==> src/rtl/lcd_seq.sv <==
// LCD panel sequencer: pulses the panel reset, plays the init ROM through lcd_spi,
// then forwards a user byte stream (with D/C flag) onto the same serializer.
//
// state          | meaning
// ST_RST_ASSERT  | panel reset held low for RST_CYCLES clocks
// ST_RST_WAIT    | panel reset released, waiting RST_WAIT clocks
// ST_FETCH       | synchronous ROM read of addr (addr==INIT_LEN ends the script)
// ST_DECODE      | dispatch ROM word: byte, delay or end marker
// ST_SEND        | byte presented to lcd_spi until done (ROM or user source)
// ST_DELAY       | script delay, byte*DELAY_UNIT clocks
// ST_IDLE        | init finished, accepting user bytes
module lcd_seq #(
    parameter int                     RST_CYCLES = 500_000,
    parameter int                     RST_WAIT   = 6_000_000,
    parameter int                     DELAY_UNIT = 50_000,
    parameter int                     INIT_LEN   = 64,
    parameter logic [INIT_LEN*10-1:0] INIT_ROM   = {INIT_LEN{10'h300}}
) (
    input  logic       clock,
    input  logic       reset_n,
    output logic [7:0] spi_data_o,
    output logic       spi_push_o,
    input  logic       spi_done_i,
    output logic       lcd_dc_o,
    output logic       lcd_cs_n_o,
    output logic       lcd_rst_n_o,
    output logic       init_done_o,
    input  logic [7:0] s_data_i,
    input  logic       s_dc_i,
    input  logic       s_valid_i,
    output logic       s_ready_o
);

    localparam int AW      = $clog2(INIT_LEN + 1);
    localparam int ROM_D   = 2 ** AW;
    localparam int DLY_MAX = 255 * DELAY_UNIT;
    localparam int RST_MAX = (RST_CYCLES > RST_WAIT) ? RST_CYCLES : RST_WAIT;
    localparam int CW      = $clog2(((DLY_MAX > RST_MAX) ? DLY_MAX : RST_MAX) + 1);

    typedef enum logic [2:0] {
        ST_RST_ASSERT,
        ST_RST_WAIT,
        ST_FETCH,
        ST_DECODE,
        ST_SEND,
        ST_DELAY,
        ST_IDLE
    } state_t;

    state_t          state;
    logic [CW-1:0]   cnt;
    logic [AW-1:0]   addr;
    logic [9:0]      rom_q;
    logic            from_rom;
    logic [9:0]      rom [ROM_D];

    // Addresses past the script read as end markers so the ROM index is full width.
    for (genvar i = 0; i < ROM_D; i++) begin : g_rom
        if (i < INIT_LEN) begin : g_word
            assign rom[i] = INIT_ROM[i*10 +: 10];
        end else begin : g_pad
            assign rom[i] = 10'h300;
        end
    end

    always_ff @(posedge clock or negedge reset_n) begin
        if (!reset_n) begin
            state       <= ST_RST_ASSERT;
            cnt         <= CW'(RST_CYCLES - 1);
            addr        <= '0;
            rom_q       <= '0;
            from_rom    <= 1'b0;
            spi_data_o  <= 8'h00;
            spi_push_o  <= 1'b0;
            lcd_dc_o    <= 1'b0;
            lcd_cs_n_o  <= 1'b1;
            lcd_rst_n_o <= 1'b0;
            init_done_o <= 1'b0;
            s_ready_o   <= 1'b0;
        end else begin
            case (state)
                ST_RST_ASSERT: begin
                    if (cnt == '0) begin
                        state       <= ST_RST_WAIT;
                        cnt         <= CW'(RST_WAIT - 1);
                        lcd_rst_n_o <= 1'b1;
                    end else begin
                        cnt <= cnt - CW'(1);
                    end
                end
                ST_RST_WAIT: begin
                    if (cnt == '0) begin
                        state <= ST_FETCH;
                        addr  <= '0;
                    end else begin
                        cnt <= cnt - CW'(1);
                    end
                end
                ST_FETCH: begin
                    if (addr == AW'(INIT_LEN)) begin
                        state       <= ST_IDLE;
                        init_done_o <= 1'b1;
                        s_ready_o   <= 1'b1;
                    end else begin
                        rom_q <= rom[addr];
                        state <= ST_DECODE;
                    end
                end
                ST_DECODE: begin
                    case (rom_q[9:8])
                        2'b00, 2'b01: begin
                            spi_data_o <= rom_q[7:0];
                            lcd_dc_o   <= rom_q[8];
                            spi_push_o <= 1'b1;
                            lcd_cs_n_o <= 1'b0;
                            from_rom   <= 1'b1;
                            state      <= ST_SEND;
                        end
                        2'b10: begin
                            if (rom_q[7:0] == 8'h00) begin
                                addr  <= addr + AW'(1);
                                state <= ST_FETCH;
                            end else begin
                                cnt   <= CW'(rom_q[7:0]) * CW'(DELAY_UNIT) - CW'(1);
                                state <= ST_DELAY;
                            end
                        end
                        default: begin
                            state       <= ST_IDLE;
                            init_done_o <= 1'b1;
                            s_ready_o   <= 1'b1;
                        end
                    endcase
                end
                ST_SEND: begin
                    // A user byte enters with push low; done is only honoured once push is up.
                    if (!spi_push_o) begin
                        spi_push_o <= 1'b1;
                        lcd_cs_n_o <= 1'b0;
                    end else if (spi_done_i) begin
                        spi_push_o <= 1'b0;
                        lcd_cs_n_o <= 1'b1;
                        if (from_rom) begin
                            addr  <= addr + AW'(1);
                            state <= ST_FETCH;
                        end else begin
                            state     <= ST_IDLE;
                            s_ready_o <= 1'b1;
                        end
                    end
                end
                ST_DELAY: begin
                    if (cnt == '0) begin
                        addr  <= addr + AW'(1);
                        state <= ST_FETCH;
                    end else begin
                        cnt <= cnt - CW'(1);
                    end
                end
                ST_IDLE: begin
                    if (s_valid_i && s_ready_o) begin
                        spi_data_o <= s_data_i;
                        lcd_dc_o   <= s_dc_i;
                        s_ready_o  <= 1'b0;
                        from_rom   <= 1'b0;
                        state      <= ST_SEND;
                    end
                end
                default: state <= ST_RST_ASSERT;
            endcase
        end
    end

endmodule
==> config.mk <==
export PLATFORM = asap7
export DESIGN_NAME = lcd_seq
export DESIGN_NICKNAME = d
export VERILOG_FILES = /design/src/rtl/lcd_seq.sv
export SDC_FILE = /design/constraint.sdc
export NUM_CORES = 1
export LEC_CHECK = 0
export BUFFER_PORTS_ARGS = -buffer_cell BUFx3_ASAP7_75t_R
export CELL_PAD_IN_SITES_DETAIL_PLACEMENT = 2
export CELL_PAD_IN_SITES_GLOBAL_PLACEMENT = 2
export CORE_MARGIN = 1
export CORE_UTILIZATION = 37
export CORNER = BC
export CTS_CLUSTER_DIAMETER = 5
export DETAILED_ROUTE_END_ITERATION = 8
export PLACE_DENSITY_LB_ADDON = 0.08
export SETUP_SLACK_MARGIN = 2.0
export SYNTH_ARGS = -nofsm -noshare
export SYNTH_HDL_FRONTEND = slang
export SYNTH_SLANG_ARGS = --single-unit
==> constraint.sdc <==
# times in ps, capacitances in fF
create_clock -name clock -period 200 [get_ports clock]
set_input_delay 20 -clock clock [delete_from_list [all_inputs] [get_ports clock]]
set_output_delay 20 -clock clock [all_outputs]
set_load 5 [all_outputs]
# Word level (Yosys, flattened, before mapping)
# Memories as Yosys holds them, arrays and structs flattened. A register that Yosys moved wholly into a read port is not among the register bits.
# Cells that the tools add are included.
dict set report word_totals {
  reg_bits 49
  mem_bits_ro 1280
  inputBits 13
  output_inout_bits 14
  elab_cells 115
  n_memories 1
}
dict set report op_classes {
  n_addsub 3
  multipliers 1
  eq_ne 26
  n_mux 46
  n_bitwise 2
  reduce_logical 25
}
# name words word_bits read_ports rd_clocked_by_memory_dff write_ports line_no
set memory_table {}
lappend memory_table {{(no name shown)} 128 10 1 1 0 105} ;# rom_q <= rom[addr];
# operator n
set op_table {}
lappend op_table {{two-way mux 24 bit} 4}
lappend op_table {{case mux 24 bit (3 select lines)} 1}
lappend op_table {{two-way mux 7 bit} 7}
lappend op_table {{subtractor 24 x 1 -> 24 bit (second input constant)} 2}
lappend op_table {{!= test 2 bit (second input constant)} 14}
lappend op_table {{case mux 7 bit (4 select lines)} 1}
lappend op_table {{zero test 24 bit} 1}
lappend op_table {{two-way mux 3 bit} 8}
lappend op_table {{multiplier 8 x 12 -> 20 bit (second input constant)} 1}
lappend op_table {{case mux 3 bit (6 select lines)} 1}
lappend op_table {{two-way mux 8 bit} 2}
lappend op_table {{case mux 8 bit (2 select lines)} 1}
lappend op_table {{two-way mux 1 bit} 14}
lappend op_table {{case mux 1 bit (2 select lines)} 5}
lappend op_table {{equality test 3 bit (second input constant)} 3}
lappend op_table {{AND reduction 3 bit} 3}
lappend op_table {{zero test 8 bit} 1}
lappend op_table {{inverter 7 -> 8 bit} 1}
lappend op_table {{AND reduction 8 bit} 1}
lappend op_table {{nonzero test 4 bit} 2}
lappend op_table {{adder 7 x 1 -> 7 bit (second input constant)} 1}
lappend op_table {{equality test 7 bit (second input constant)} 1}
lappend op_table {{AND reduction 7 bit} 1}
lappend op_table {{equality test 3 x 2 -> 1 bit (second input constant)} 2}
lappend op_table {{other kinds (19)} 25}

# Longest topological paths before layout
# Gate-level depths: netlist (run 1).
dict set report depth {
  word_depth 5
  ltp_mapped 6
  ltp_nobuf 5
}

# Worst setup path before layout (run 1)
# OpenSTA, ideal clock, no wires.
dict set report synth_timing {
  path_kind {reg-to-reg}
  startpoint {register cnt[0]}
  endpoint {register cnt[22]}
  setup_ps 15.4
  arrival_ps 191.6
  required_ps 184.6
  path_slack_ps -7.0
  stages_incl_launch_ff 7
  path_buffers 1
  period_less_slack_ps 207.0
  path_cell_list {DFFASRHQNx1 -> AND4x2 -> AND3x1 -> BUFx6f -> AND5x2 -> AND3x1 -> XNOR2x1}
}
dict set report synth_between {
  elab_chain_len 3
  elab_cells_between_ends 7
  classes_between {add/sub: 1; eq/ne: 1; mux: 3; reduce/logical: 2}
}
# element line_no
set synth_rtl {}
lappend synth_rtl {{start, declared} 51} ;# logic [CW-1:0] cnt;
lappend synth_rtl {{start signal, assigned} 69} ;# cnt <= CW'(RST_CYCLES - 1);
lappend synth_rtl {{start signal, assigned} 85} ;# cnt <= CW'(RST_WAIT - 1);
lappend synth_rtl {{start signal, assigned} 88} ;# cnt <= cnt - CW'(1);
lappend synth_rtl {{subtractor 24 x 1 -> 24 bit / zero test 24 bit (equally long branches)} --}
lappend synth_rtl {{two-way mux 24 bit (tied with other cells)} 83} ;# if (cnt == '0) begin
lappend synth_rtl {{case mux 24 bit (3 select lines) / AND reduction 4 bit (equally long branches)} --}
# Several ways; a longest one is shown, not always the timed one. The select of a mux whose other input is x is not followed.
# A chain may end at the register's enable or synchronous reset.

# Worst setup path in the final report (run 1)
dict set report layout_timing {
  startpoint {register cnt[18]}
  endpoint {register cnt[15]}
}
dict set report layout_between {
  elab_chain_len 3
  elab_cells_between_ends 5
  classes_between {eq/ne: 1; mux: 2; reduce/logical: 2}
}
# element line_no
set layout_rtl {}
lappend layout_rtl {{zero test 24 bit *} {83, 92, 153}}
lappend layout_rtl {{two-way mux 24 bit / != test 2 bit (equally long branches)} --}
lappend layout_rtl {{case mux 24 bit (3 select lines) / AND reduction 4 bit (equally long branches)} --}
# Mark *: on every way between the ends. The rest lies on a longest branch, timed or not.

==> impl_summary.md, run 1 <==
Floorplanning
In this run the core area contains 39 standard-cell rows. The core outline area is roughly 110 µm². The overall die height is between 10 and 15 µm.

The initial cell density of the core is a little under two fifths. The number of top-level pins is 27. The die is 12.7 µm wide. The area of the die is 161 µm².

Yosys
The total number of yosys warnings is 1. By area the synthesized netlist is led by DFFASRHQNx1_ASAP7_75t_R (45%), AND3x1_ASAP7_75t_R (6.4%), AO21x1_ASAP7_75t_R (5.2%), XNOR2x1_ASAP7_75t_R (4.1%), NAND2x1_ASAP7_75t_R (3.9%). Summed over all instances, the cell type with the most area after synthesis is DFFASRHQNx1_ASAP7_75t_R. Among all flip-flop cells after synthesis, the most frequent one is DFFASRHQNx1_ASAP7_75t_R. In this run, synthesis produced a sequential element count of 50.

In the synthesized netlist the async set-or-reset flop fraction comes to 100%. The synthesized netlist occupies a cell area of 42.2 µm². A synthesized cell averages between 0.1 and 0.15 µm². The gate count after technology mapping is 284. The area fraction of the dominant cell type after synthesis is between 40% and 50%. The number of distinct library cells after synthesis is 31.

After synthesis, flip-flops and latches occupy approximately 45% of the total area.

Timing
Setup repair after global routing could not meet its margin everywhere. After layout, the minimum clock period comes to 200 ps. The highest clock rate is ~5000 MHz. Hold timing on the final database bottoms out at a slack of approximately 5.0 ps. The final setup violation count is 2. After layout, the worst setup slack is -0.0725 ps. The headroom to the max-slew limit is 58.0%.

The portion of the clock cycle consumed by the worst path in the final layout is 100%. For the pin with the worst max-slew slack, the measured transition is 135 ps. The count of final max-slew check failures came to 0. The maximum clock skew at final layout is 3.81 ps. The count of final hold-check violations is 0.

Layout
The sequential standard cell area is about 19 µm². Cells with a size suffix above 1 make up 36.7% of the layout. The number of nets in the layout is around 430. The area growth from synthesis to layout is 30.2%. The filler cells instantiated in the layout total approximately 750. The core utilization of the finished layout is 49.0%. The library cells used most frequently in the layout, excluding fill and tap cells, are BUFx3_ASAP7_75t_R (73), DFFASRHQNx1_ASAP7_75t_R (50), TIEHIx1_ASAP7_75t_R (50).

Summing all multi-input logic gate instances after layout gives roughly 22 µm². The most frequent standard cell in the layout excluding fill and tap cells is BUFx3_ASAP7_75t_R. The repair_antennas step left the layout with diodes totalling 0.

Routing
Using the TritonRoute via totals, the vias-per-cell ratio works out to around 6.4. The M2 wire length is about 380 µm. The routed wire length on M4 is 40 µm. Once detail routing completed, the nets flagged for antenna violations numbered 0. The sum of M3 wire segment lengths after detailed routing is roughly 540 µm. Before antenna repair, the detailed router went through 3 iterations. The routed wire length is roughly 980 µm. The remaining design rule violation count is 0. In this run, the number of DRC markers left after iteration 0 of detailed routing was 100. Summing over every cut layer, the via total after detailed routing is 3186. After detailed routing, the average wire length per cell comes to ~2.0 µm.

CTS
The library cell used as clock root buffer is BUFx4_ASAP7_75t_R. In this run the deepest clock path goes through 2 buffers. Counting every sink on the clock net gives 50. The number of CTS-inserted buffers is 5.

After clock tree synthesis, the clock-pin slew on the worst setup and hold paths is ~22 ps. The latest clock arrival within the worst-skew pair is about 45 ps. The CTS tree is done. The CTS H-tree depth is 2.

GRT
The number of global-route vias before repair is roughly 3200. The global-route usage over all layers is under 10%. The first global-routing pass estimated 1620 µm of wire. The largest net degree at the start of global routing is between 40 and 50. For this run the aggregate overflow at the end of global routing stands at 0.

Critical path
Data on the critical path arrives at its endpoint at 232 ps. The startpoint-to-endpoint class of the critical path is reg2reg. The worst setup path is launched from a flop. Along the worst path, the maximum fanout reaches 7. At the worst endpoint, the required time is between 200 and 250 ps.

The worst setup path is captured at a flop.

Power
Power spread over the standard cell area amounts to about 9000 mW/mm². The register share of total power is around 53%. The static power due to leakage is ~36 nW. The share of power burned in the clock network is ~40%. Combinational logic burns around 6.4% of the power. The internal power contribution is between 0.3 and 0.4 mW. Summed over all nets, the switching power comes to approximately 0.14 mW.

In this run switching power makes up 29.0% of total power. The highest ir drop seen on vdd is about 0.0036 V.

Placed design
Buffers placed on the I/O ports in this run total 26. Timing analysis after detailed placement gives a worst setup slack of -1.08 ps. The placer's final routability congestion estimate is ~0.54. The wire-length estimate of the detail-placed layout is 724 µm.

Run
The tool flagged a number of max-cap violations equal to 0.

Outcome
The flow ran to the end, but the final reports show violations. The checks that failed: setup timing.

Hold path
In this run the worst hold path is classified as in2async.
-- metal layers --
metal,GRT usage (%),part of all wire [%]
M4,1.40,4.1
M2,16.6,38
M6,0,0
M5,2.00,2.8
M7,0,0
M3,17.1,55
-- worst paths after layout --
check	start	end	depth (start not counted)	slack [ps]
worst min-delay path	reset_n	spi_data_o[0]$_DFFE_PN0P_	3	5
worst min register to register	lcd_dc_o$_DFFE_PN0P_	lcd_dc_o$_DFFE_PN0P_	1	40
worst max register to register	cnt[18]$_DFFE_PN1P_	cnt[15]$_DFFE_PN1P_	6	-0.07
worst max-delay path	cnt[18]$_DFFE_PN1P_	cnt[15]$_DFFE_PN1P_	6	-0.07
min in group clock	s_data_i[7]	spi_data_o[7]$_DFFE_PN0P_	4	6
max in group asynchronous	reset_n	cnt[0]$_DFFE_PN1P_	3	126
-- synth_stat cells (6+ instances only) --
master / instances
AND4x2_ASAP7_75t_R: 8
NAND2x1_ASAP7_75t_R: 19
AO21x1_ASAP7_75t_R: 25
AND2x2_ASAP7_75t_R: 14
BUFx2_ASAP7_75t_R: 6
OA211x2_ASAP7_75t_R: 13
OAI21x1_ASAP7_75t_R: 7
INVx1_ASAP7_75t_R: 28
AND3x1_ASAP7_75t_R: 31
XNOR2x1_ASAP7_75t_R: 10
DFFASRHQNx1_ASAP7_75t_R: 50
AND4x1_ASAP7_75t_R: 13
OAI22x1_ASAP7_75t_R: 9
XNOR2x2_ASAP7_75t_R: 6
AOI21x1_ASAP7_75t_R: 7
-- worst max-delay path: stages (launching register included) --
cell and delay (ps):
DFFASRHQNx1_ASAP7_75t_R 47, AND4x2_ASAP7_75t_R 36, AND4x2_ASAP7_75t_R 34, NAND3x2_ASAP7_75t_R 15, BUFx6f_ASAP7_75t_R 19, AND3x1_ASAP7_75t_R 13, XNOR2x2_ASAP7_75t_R 20
-- area by class of cell --
| cell class | count | area share [%] |
|---|---|---|
| tie | 50 | 3.98 |
| sequential | 50 | 34.5 |
| inverter | 28 | 2.26 |
| timing repair buffer | 90 | 14.6 |
| tap | 78 | 4.14 |
| multi-input combinational | 196 | 39.2 |
| clock inverter | 1 | 0.133 |
| clock buffer | 7 | 1.19 |
-- through the flow --
| stage | power, mW | area [µm²] | TNS [ps] | std cells |
|---|---|---|---|---|
| 6_report | 0.492 | 54.9 | -0.121 | 500 |
| 3_3_place_gp | 0.298 | 52.4 | 0 | 473 |
| 2_1_floorplan | 0.281 | 44.4 | 0 | 333 |
| 3_5_place_dp | 0.298 | 52.4 | -2.70 | 473 |
| 4_1_cts | 0.496 | 54.3 | 0 | 496 |
| 5_1_grt | 0.509 | 54.9 | -17.1 | 500 |
-- power by group through the flow --
stage	Combinational [mW]	Clock (mW)	Sequential, mW
4_1_cts	0.0304	0.203	0.263
3_3_place_gp	0.0258	0	0.272
6_report	0.0315	0.198	0.263
2_1_floorplan	0.00894	0	0.272
3_5_place_dp	0.0259	0	0.272
5_1_grt	0.0340	0.212	0.263
-- timing repair --
action,CTS,global route
gates resized for setup,1,4
cloned,0,1
setup buffers,5,1
pin swaps,2,7
hold endpoints to repair,38,5
hold buffers,10,2
endpoints found under the setup margin,13,22
-- flip-flops by register name, indices dropped and copies added, names as in the netlist --
signal       cells
cnt             24
spi_data_o       8
addr             7
state            3
from_rom         1
init_done_o      1
lcd_cs_n_o       1
lcd_dc_o         1
lcd_rst_n_o      1
rom_q            1
s_ready_o        1
spi_push_o       1
-- logic make-up after synthesis --
group | count (synthesis) | share of synthesized area (%)
xor+xnor | 16 | 6.43
buf+inv | 38 | 5.05
other cells | 1 | 0.104
compound gates | 69 | 18.2
simple gates | 110 | 25.3
flops | 50 | 45.0
Note: power is estimated with default switching activity, not from simulation.
==> run 2, diff against run 1 <==
ABC_AREA = 1   (was default)
GPL_TIMING_DRIVEN = 0   (was default)
==> impl_summary.md, run 2 <==
CTS
The latest clock arrival within the worst-skew pair was 45 ps (about the same). The clock sink count was 50 (unchanged). TritonCTS built the clock tree. The buffer depth of the longest clock path came to 2 (unchanged). The library cell used as clock root buffer is BUFx4_ASAP7_75t_R. The number of CTS-inserted buffers was 5 (unchanged). The CTS H-tree depth is 2 (unchanged). The register clock-pin slew on the reported worst setup and hold paths is 22 ps (about the same).

Yosys
Among all flip-flop cells after synthesis, the most frequent one is DFFASRHQNx1_ASAP7_75t_R. The number of synthesized register bits is 50 (unchanged). The post-synth design cell area came to 51.3 µm² (+22%). The total number of yosys warnings came to 1 (unchanged).

Sorting the synthesized cells by area gives the leading types as DFFASRHQNx1_ASAP7_75t_R (37%), NAND2x1_ASAP7_75t_R (12%), OAI21x1_ASAP7_75t_R (8.4%), NOR2x1_ASAP7_75t_R (6.1%), INVx1_ASAP7_75t_R (5.1%). The area fraction of the dominant cell type after synthesis is 37.0% (-8.0 points). The average footprint of a synthesized cell is 0.130 µm² (-12%). The synthesized design spends more area on one cell type than any other, namely DFFASRHQNx1_ASAP7_75t_R. The number of distinct library cells after synthesis is 28 (-9.7%). The gate count after technology mapping is 394 (+39%). Ranked by instance count, the synthesized netlist is headed by NAND2x1_ASAP7_75t_R (68), INVx1_ASAP7_75t_R (60), DFFASRHQNx1_ASAP7_75t_R (50), OAI21x1_ASAP7_75t_R (37), NOR2x1_ASAP7_75t_R (36). The fraction of the yosys area taken by sequential cells is 37.0% (-8.0 points).

The most common cell in the synthesized netlist is NAND2x1_ASAP7_75t_R. The post-synthesis async set-or-reset flop share is 100% (unchanged).

Floorplanning
The core outline area is 136 µm² (+21%). The number of placement rows is 43 (+10%). The overall die height is 13.8 µm (+8.6%). The number of top-level pins is 27 (unchanged). The width of the die is 13.8 µm (+8.6%). The area of the die was 190 µm² (+18%).

The initial cell density of the core is 37.7% (+0.039 points).

Routing
The detail-routed via count per cell is 6.11 (-4.1%). The wire length per cell is 1.97 µm (+0.14%). The total number of vias is 3925 (+23%). The violation count after the first detailed-route iteration is 45 (-55%). The routed wire length is 1260 µm (+29%). The detailed-routing iteration count for the pre-antenna-repair pass is 4 (+1).

The antenna violation net count after detailed routing is 0 (unchanged). The remaining design rule violation count came to 0 (unchanged).

Layout
The area growth from synthesis to final layout is 34.6%. The number of filler cells placed in the layout is 929 (+24%). More flip-flops sit in one register than any other, and that register is cnt.

The most frequent standard cell in the layout excluding fill and tap cells is BUFx3_ASAP7_75t_R. The sequential standard cell area came to 19.0 µm² (unchanged). In the final layout, the registers with the most flip-flops are cnt x24, spi_data_o x8, addr x7. The proportion of layout cells with a drive suffix above 1 is 36.9% (+0.14 points). The number of flip-flops in the largest register is 24 (unchanged). The number of nets in the layout is 568 (+31%). In the layout the commonest cells are BUFx3_ASAP7_75t_R (93), INVx1_ASAP7_75t_R (52), NAND2x1_ASAP7_75t_R (50), DFFASRHQNx1_ASAP7_75t_R (50), TIEHIx1_ASAP7_75t_R (50). The antenna diode count is 0 (unchanged). The area of combinational cells with multiple inputs is 30.8 µm² (+43%). The final cell count without fillers came to 642 (+28%).

Placed design
The placer's final routability congestion estimate came to 0.543 (+1.0%). The cell count after placement was 555 (+17%). The post-DP HPWL is 788 µm (+8.8%). The count of buffers inserted at the top-level ports is 26 (unchanged).

Timing
The transition time of the tightest slew-check pin is 163 ps (+28.1 ps). The count of final hold-check violations came to 3 (+3). The highest clock rate is 4810 MHz (-3.7%). The maximum clock skew at final layout is 3.45 ps (-0.359 ps). The count of final max-slew check failures is 0 (unchanged). Setup repair after global routing could not meet its margin everywhere. The final setup violation count is 18 (+16).

The worst hold-check slack was -6.91 ps (-11.9 ps). The portion of the clock cycle consumed by the worst path in the final layout was 104% (+3.9 points). The headroom to the max-slew limit is 49.2% (-8.8 points).

The post-route worst setup slack is -7.84 ps (-7.77 ps). The final critical delay including setup and external delays is 208 ps (+7.77 ps).

GRT
The largest net degree at the start of global routing is 51 (+19%). The overflow left after global routing is 0 (unchanged). The global-route wire length before repair was 2030 µm (+25%). The global-route usage over all layers came to 8.32% (+0.66 points). The number of global-route vias before repair was 3969 (+22%).

Critical path
The critical path endpoint category is a flop. The maximum fanout along the worst path came to 4 (-3). The data arrival time of the critical path is 239 ps (+8 ps). The startpoint-to-endpoint class of the critical path is reg2reg. The data required time of the worst path was 232 ps (about the same). The critical path launch point type is a flop.

Outcome
The run finished, with violations left. The final reports fail on hold timing, setup timing.

Run
The max-capacitance violation count is 0 (unchanged).

Hold path
The type of the most critical hold path is in2async.

Power
The static power due to leakage is 42.1 nW (+17%). The power per cell area came to 39600 mW/mm² (+340%). The overall power after layout is 2.73 mW (+450%). The highest ir drop seen on vdd is 0.0100 V (+180%).
run 2: cell count changes in the layout (fill, tap and decap cells not counted), moves of 9 or more:
cell	delta
OAI21x1_ASAP7_75t_R	+30
XOR2x2_ASAP7_75t_R	+11
AND3x1_ASAP7_75t_R	-12
AND4x1_ASAP7_75t_R	-9
NAND2x1_ASAP7_75t_R	+31
NOR2x1_ASAP7_75t_R	+27
OA211x2_ASAP7_75t_R	-11
NAND2x2_ASAP7_75t_R	+22
INVx1_ASAP7_75t_R	+25
XNOR2x1_ASAP7_75t_R	-10
BUFx3_ASAP7_75t_R	+20
run 2: final timing paths:
path                                         startpoint                   endpoint  slack, ps  depth (start not counted)
worst max-delay path                 cnt[3]$_DFFE_PN1P_        cnt[22]$_DFFE_PN0P_         -8                          9
worst min-delay path                            reset_n  spi_data_o[3]$_DFFE_PN0P_         -7                          2
worst max register to register       cnt[3]$_DFFE_PN1P_        cnt[22]$_DFFE_PN0P_         -8                          9
worst min register to register  lcd_rst_n_o$_DFFE_PN0P_    lcd_rst_n_o$_DFFE_PN0P_         38                          1
max in group asynchronous                       reset_n     lcd_cs_n_o$_DFFE_PN1P_        128                          2
min in group clock                            s_valid_i       state[1]$_DFFE_PN0P_          5                          4
run 2: worst max-delay path, cell delays in order (launching register included):
cell                     delay [ps]
DFFASRHQNx1_ASAP7_75t_R          48
NAND2x1_ASAP7_75t_R              20
NOR2x2_ASAP7_75t_R               15
NAND2x2_ASAP7_75t_R              16
INVx2_ASAP7_75t_R                11
NAND2x2_ASAP7_75t_R              10
OAI21x1_ASAP7_75t_R              18
BUFx3_ASAP7_75t_R                20
AOI21x1_ASAP7_75t_R               9
XOR2x2_ASAP7_75t_R               25
run 2: metal layers:
metal | routed length [µm] | global-route usage, % | vias to the layer above
M4 | 42 | 1.43 | 21
M1 | - | - | 1529
M6 | 0 | 0 | 0
M2 | 505 | 18.0 | 2285
M3 | 693 | 18.7 | 90
M5 | 23 | 1.97 | 0
M7 | 0 | 0 | -
run 2: logic make-up (layout without fill, tap and decap cells):
family	Yosys count	count (layout)	share of synthesized area (%)
other	1	50	0.0853
and+or+nand+nor	162	163	30.6
DFF	50	50	37.0
buffers and inverters	72	184	7.25
AOI/OAI and AO/OA	94	94	20.4
xor gates and xnor gates	15	15	4.69
run 2: layout make-up:
type / instances / share of cell area (%)
multi-input cells: 272 / 44.6
clock buffers: 8 / 1.44
plain buffers: 10 / 1.80
repair buffers: 106 / 13.8
tie cells: 50 / 3.17
inverters: 60 / 4.06
well taps: 86 / 3.64
flip-flops and latches: 50 / 27.5
run 2: where the power goes:
part	total, mW	switching (mW)	internal, mW
clock network	0.250	0.127	0.123
registers	0.615	0.103	0.512
logic	1.87	1.06	0.806
run 2: what timing repair did:
action / in CTS / in global routing
gates resized for setup: 34 / 6
endpoints found under the hold margin: 37 / 0
pin swaps: 30 / 16
endpoints found under the setup margin: 46 / 44
setup buffers: 54 / 14
gates cloned: 3 / 0
hold buffers: 10 / 0
run 2: through the flow:
stage	setup slack, ps	instance area [µm²]	hold slack [ps]	setup TNS, ps	utilization [%]
floorplan	-35.6	54.6	-5.79	-915	-
global placement	-58.6	59.4	37.4	-1896	43.7
detailed placement	-61.5	59.4	38.0	-2051	43.7
CTS	-7.76	67.5	3.68	-69.5	49.7
global route	-13.3	69.0	-7.23	-274	50.7
finish	-7.84	69.0	-6.91	-76.9	50.7
